===== config.mk =====
export PLATFORM = asap7
export DESIGN_NAME = updown_cnt_ctrl
export DESIGN_NICKNAME = d
export VERILOG_FILES = /design/src/rtl/updown_cnt_ctrl.sv
export SDC_FILE = /design/constraint.sdc
export NUM_CORES = 1
export LEC_CHECK = 0
export BUFFER_PORTS_ARGS = -buffer_cell BUFx3_ASAP7_75t_R
export CAP_MARGIN = 20
export CORE_MARGIN = 1
export CORE_UTILIZATION = 55
export CORNER = WC
export CTS_CLUSTER_SIZE = 24
export DETAILED_ROUTE_END_ITERATION = 7
export PLACE_DENSITY_LB_ADDON = 0.1
export SKIP_CTS_REPAIR_TIMING = 1
export SLEW_MARGIN = 30
export SYNTH_ARGS = -nofsm -noshare
export SYNTH_HDL_FRONTEND = slang
export SYNTH_SLANG_ARGS = --single-unit

===== constraint.sdc =====
# times in ps, capacitances in fF
create_clock -name sclk -period 625 [get_ports sclk]
set_clock_uncertainty 20 [all_clocks]
set_input_delay 31.25 -clock sclk [delete_from_list [all_inputs] [get_ports sclk]]
set_output_delay 31.25 -clock sclk [all_outputs]
set_load 10 [all_outputs]

===== src/rtl/updown_cnt_ctrl.sv =====
`default_nettype none
// ============================================================================
// Module      : updown_cnt_ctrl
// Description : Triangle-sweep sequencer for the shared up/down counter.
//               Sweeps cnt_out between latched lower/upper limits, dwelling
//               at each endpoint, for (cfg_rep+1) periods. Provides a
//               start/busy/done handshake, abort and a direction flag.
//               Optional macro UPDOWN_CNT_CTRL_PAUSE_EN adds a pause input
//               that freezes the running sequence.
// Revision    : 1.0 - initial release
// ============================================================================
module updown_cnt_ctrl #(
  parameter int W  = 8,
  parameter int DW = 4,
  parameter int RW = 4
) (
  input  logic          sclk,
  input  logic          rst_n,
  input  logic          start,
  input  logic          abort,
`ifdef UPDOWN_CNT_CTRL_PAUSE_EN
  input  logic          pause,
`endif
  input  logic [W-1:0]  cfg_lo,
  input  logic [W-1:0]  cfg_hi,
  input  logic [DW-1:0] cfg_dwell,
  input  logic [RW-1:0] cfg_rep,
  output logic [W-1:0]  cnt_out,
  output logic          dir,
  output logic          busy,
  output logic          done,
  output logic          err
);

  localparam logic [2:0] c_ST_IDLE     = 3'd0;
  localparam logic [2:0] c_ST_UP       = 3'd1;
  localparam logic [2:0] c_ST_HOLD_TOP = 3'd2;
  localparam logic [2:0] c_ST_DOWN     = 3'd3;
  localparam logic [2:0] c_ST_HOLD_BOT = 3'd4;

  localparam logic [W-1:0]  c_ONE   = {{(W-1){1'b0}}, 1'b1};
  localparam logic [DW-1:0] c_DONE  = {DW{1'b0}};
  localparam logic [DW-1:0] c_D_ONE = {{(DW-1){1'b0}}, 1'b1};
  localparam logic [RW-1:0] c_R_ONE = {{(RW-1){1'b0}}, 1'b1};

  logic [2:0]    r_state;
  logic [W-1:0]  r_lo;
  logic [W-1:0]  r_hi;
  logic [DW-1:0] r_dwell;
  logic [DW-1:0] r_dwell_cnt;
  logic [RW-1:0] r_rep_left;

  logic [W-1:0]  w_hi_m1;
  logic [W-1:0]  w_lo_p1;
  logic          w_freeze;

  // Neighbours of the endpoints; lo<hi at start guarantees no wrap.
  assign w_hi_m1 = r_hi - c_ONE;
  assign w_lo_p1 = r_lo + c_ONE;

`ifdef UPDOWN_CNT_CTRL_PAUSE_EN
  assign w_freeze = pause & busy;
`else
  assign w_freeze = 1'b0;
`endif

  // Sequencer: start acceptance, sweep/hold state machine, abort and pulses.
  always_ff @(posedge sclk or negedge rst_n) begin
    if (!rst_n) begin
      r_state     <= c_ST_IDLE;
      r_lo        <= '0;
      r_hi        <= '0;
      r_dwell     <= '0;
      r_dwell_cnt <= '0;
      r_rep_left  <= '0;
      cnt_out     <= '0;
      dir         <= 1'b0;
      busy        <= 1'b0;
      done        <= 1'b0;
      err         <= 1'b0;
    end else begin
      done <= 1'b0;
      err  <= 1'b0;
      if (r_state == c_ST_IDLE) begin
        // abort is meaningless here, so start wins when both are high.
        if (start) begin
          if (cfg_lo < cfg_hi) begin
            r_lo       <= cfg_lo;
            r_hi       <= cfg_hi;
            r_dwell    <= cfg_dwell;
            r_rep_left <= cfg_rep;
            cnt_out    <= cfg_lo;
            dir        <= 1'b0;
            busy       <= 1'b1;
            r_state    <= c_ST_UP;
          end else begin
            err <= 1'b1;
          end
        end
      end else if (abort) begin
        // cnt_out and dir keep their last values after an abort.
        r_state <= c_ST_IDLE;
        busy    <= 1'b0;
      end else if (!w_freeze) begin
        case (r_state)
          c_ST_UP: begin
            if (cnt_out == w_hi_m1) begin
              cnt_out     <= r_hi;
              r_dwell_cnt <= r_dwell;
              r_state     <= c_ST_HOLD_TOP;
            end else begin
              cnt_out <= cnt_out + c_ONE;
            end
          end
          c_ST_HOLD_TOP: begin
            if (r_dwell_cnt != c_DONE) begin
              r_dwell_cnt <= r_dwell_cnt - c_D_ONE;
            end else begin
              dir     <= 1'b1;
              cnt_out <= w_hi_m1;
              // Span of one: the next value is already the bottom endpoint.
              if (w_hi_m1 == r_lo) begin
                r_dwell_cnt <= r_dwell;
                r_state     <= c_ST_HOLD_BOT;
              end else begin
                r_state <= c_ST_DOWN;
              end
            end
          end
          c_ST_DOWN: begin
            if (cnt_out == w_lo_p1) begin
              cnt_out     <= r_lo;
              r_dwell_cnt <= r_dwell;
              r_state     <= c_ST_HOLD_BOT;
            end else begin
              cnt_out <= cnt_out - c_ONE;
            end
          end
          c_ST_HOLD_BOT: begin
            if (r_dwell_cnt != c_DONE) begin
              r_dwell_cnt <= r_dwell_cnt - c_D_ONE;
            end else if (r_rep_left != '0) begin
              r_rep_left <= r_rep_left - c_R_ONE;
              dir        <= 1'b0;
              cnt_out    <= w_lo_p1;
              if (w_lo_p1 == r_hi) begin
                r_dwell_cnt <= r_dwell;
                r_state     <= c_ST_HOLD_TOP;
              end else begin
                r_state <= c_ST_UP;
              end
            end else begin
              // Final lo_q stays on cnt_out while idle.
              done    <= 1'b1;
              busy    <= 1'b0;
              dir     <= 1'b0;
              r_state <= c_ST_IDLE;
            end
          end
          default: begin
            r_state <= c_ST_IDLE;
            busy    <= 1'b0;
          end
        endcase
      end
    end
  end

endmodule
`default_nettype wire


==> parameters.txt <==
Parameter                              Value

Layout
  Net count of the finished layout    624
  End-of-flow core utilization    68.4%
  Final std cell area, no fill    69.0 sq um
  Post-route insts no fill    approximately 670
  ANT cells    0
  Synthesis-to-layout area growth    22.3%
  Ratio of cells with drive above 1 in the final layout    about two fifths

Yosys
  Compound-Gate Fraction of Synth Area    28.6%
  Synthesized instance count    444
  Number of storage elements in the synthesis netlist    43
  XOR/XNOR share of the synthesized area    8.94%
  Number of distinct library cell variants in the gate-level netlist after synthesis    43
  YS warnings    1
  Dominant combinational cell family by area after synthesis    compound AO/OA/AOI/OAI gates
  Dominant synthesized flop cell    DFFASRHQNx1_ASAP7_75t_R
  Post-synthesis simple-gate area fraction    23.5%
  Post-synthesis share of cell area spent on full adders, half adders and majority gates    0.232%
  Sequential element share of the synthesized area    28.9%
  Mapped Area    56.4 sq um
  Mapped Avg Cell Area    0.127 sq um
  Asr flop ratio synth    100%

Critical path
  Worst-path fanout max    5
  R2r startpoint    r_lo[4]
  Critical path start-end classification    reg -> reg
  Setup crit end kind    register
  Register-to-Register Path Depth    8
  WP data required    665 ps
  Data arrival, critical path    643 ps
  Element type at the critical path start    register
  Reg2Reg Capture Point    r_state[0]
  R2R Setup Slk    21 ps

Timing
  Final setup viols    0
  Total Negative Setup Slacks    0 ps
  Maximum clock rate    roughly 1700 MHz
  Setup repair after global routing missed its margin    no
  Count of endpoints failing hold in the final timing report    0
  Final worst hold slack    3.87 ps
  Minimum setup slack in the final design    21.5 ps
  Fraction of the cycle the final worst path needs    96.6%
  Final worst path period need    604 ps
  Fin. max-slew vios    0
  Remaining max-slew budget at the tightest pin    40.7%
  Transition time at the pin with the least slew margin    190 ps

Global route
  Global-route track usage on M3    20.2%
  M2 usage in global routing    roughly a quarter
  Number of global-route vias before repair    4000
  First-pass GRT wire length    1950 microns
  Maximum number of pins on one net before global-route repair    44
  Grt peak-use layer    M2
  Aggregate global-route resource usage    10.1%
  Global-route congestion overflow total    0
  M4 Track Usage GR    2.53%

Power and ir drop
  Leakage    676 nW
  Post-route total power    0.635 mW
  Max rail drop VDD    between 3 and 4 mV
  Power Density    9200 mW/mm^2

Drt
  Number of nets still failing antenna checks after routing    0
  First DRT Iteration DRCs    between 100 and 150
  Number of DRC violations after detailed routing    0
  Number of vias after detailed routing    4701
  Detail-routed net length per standard cell    about 1.9 microns
  Total detailed-routing wirelength    1300 microns
  1st-pass router iterations    4
  Vias/cell    7.01

Placement
  Post-DP HPWL    958 microns
  Routability cong.    0.616
  Number of input and output port buffers inserted    39
  Post-detailed-placement cell area    62.7 sq um
  Number of placed instances, taps included    590
  DP Worst Slack    28.8 ps

Worst hold path
  Endpoint of the worst hold-timing path    r_rep_left[0]
  WHS Path Cells    5
  Origin of the worst min-delay path    cfg_rep[0]
  Worst min-delay path category    in -> reg

Clocking
  Root Buffer    BUFx2_ASAP7_75t_R
  Number of buffers created by CTS    5
  TritonCTS clock tree    built
  Clock Sink Count    43
  H-tree depth    2
  CTS clk-pin slew, worst paths    65 ps
  Max clock buf depth    2
  Clock network latency to the later pin of the worst-skew pair    87 ps

Floorplanning
  Core Footprint    101 sq um
  Floorplan row count    37
  Die height    12.1 microns
  I/O Pins    40
  Die width    12.1 microns
  Die outline area    147 sq um
  Initial Util    55.9%

Job
  Maxcap violations    0

Run status
  Outcome    completed
[worst max path at each step]
stage	end	start	slack [ps]	depth (start not counted)
global placement	r_dwell_cnt[0]	r_hi[1]	35	10
detailed placement	r_state[0]	r_hi[1]	29	9
CTS	r_state[0]	r_hi[1]	9	9
floorplan	r_dwell_cnt[0]	cnt_out[1]	4	10
global route	r_state[0]	r_hi[1]	3	9
finish	r_state[0]	r_lo[4]	21	8
[cells in the final DEF, fill, tap and decap left out, types with 10 or more instances in the layout]
master,instances
NAND2x1_ASAP7_75t_R,19
AO21x1_ASAP7_75t_R,54
TIEHIx1_ASAP7_75t_R,43
AND2x2_ASAP7_75t_R,17
NOR2x1_ASAP7_75t_R,35
AO32x1_ASAP7_75t_R,10
BUFx2_ASAP7_75t_R,103
AND3x1_ASAP7_75t_R,18
OR3x1_ASAP7_75t_R,18
OAI21x1_ASAP7_75t_R,14
OA21x2_ASAP7_75t_R,23
OR4x1_ASAP7_75t_R,10
XOR2x2_ASAP7_75t_R,11
DFFASRHQNx1_ASAP7_75t_R,43
BUFx3_ASAP7_75t_R,42
XNOR2x2_ASAP7_75t_R,15
INVx1_ASAP7_75t_R,44
[final cells by class]
type | instances | area, sq um
clock buffer | 6 | 0.539
clock inverter | 2 | 0.190
fill | 573 | 31.9
inverter | 47 | 2.10
multi-input combinational | 314 | 34.6
sequential | 43 | 16.3
tap | 74 | 2.16
tie | 43 | 1.88
timing repair buffer | 142 | 11.3
[routing by layer]
layer	routed length [microns]	vias up	part of all wire (%)
M1	-	1804	-
M2	460	2546	35
M3	648	313	50
M4	158	38	12
M5	30	0	2.3
M6	0	0	0
M7	0	-	0
[report_power, final]
group / leakage (nW) / internal [mW] / switching (mW) / total [mW]
logic: 565 / 0.225 / 0.232 / 0.458
registers: 99.9 / 0.106 / 0.0353 / 0.141
clock network: 11.2 / 0.0123 / 0.0230 / 0.0354
[state kept, by name, summed over array words and instances, names as in the netlist]
name,flops
r_hi,8
done,1
err,1
busy,1
dir,1
r_dwell,4
r_lo,8
cnt_out,8
r_state,3
r_rep_left,4
r_dwell_cnt,4
[worst max-delay path: stages (launching register included)]
cell and delay (ps):
DFFASRHQNx1_ASAP7_75t_R 108, OR5x1_ASAP7_75t_R 100, OR3x2_ASAP7_75t_R 73, AO21x1_ASAP7_75t_R 38
AO221x1_ASAP7_75t_R 53, OA31x2_ASAP7_75t_R 43, OR4x1_ASAP7_75t_R 80, NAND2x1_ASAP7_75t_R 26
OA21x2_ASAP7_75t_R 35
[cell families after synthesis]
family                     count (synthesis)
xor gates and xnor gates                  31
AOI/OAI and AO/OA                        141
and+or+nand+nor                          141
adders and majority gates                  1
buffers and inverters                     86
DFF                                       43
other                                      1
[Yosys cell counts, drive strengths merged (10+ instances only)]
library cell	count	area share, %
OR3	19	3.0
OA21	23	4.2
NAND2	19	2.9
OR4	11	2.0
INV	47	3.7
AND2	17	2.6
NOR2	35	5.4
AND3	18	2.8
XNOR2	20	5.8
XOR2	11	3.1
BUF	39	6.1
DFFASRHQN	43	29
AO32	10	2.1
OAI21	14	2.9
AO21	54	8.4
Note: power is estimated with default switching activity, not from simulation.
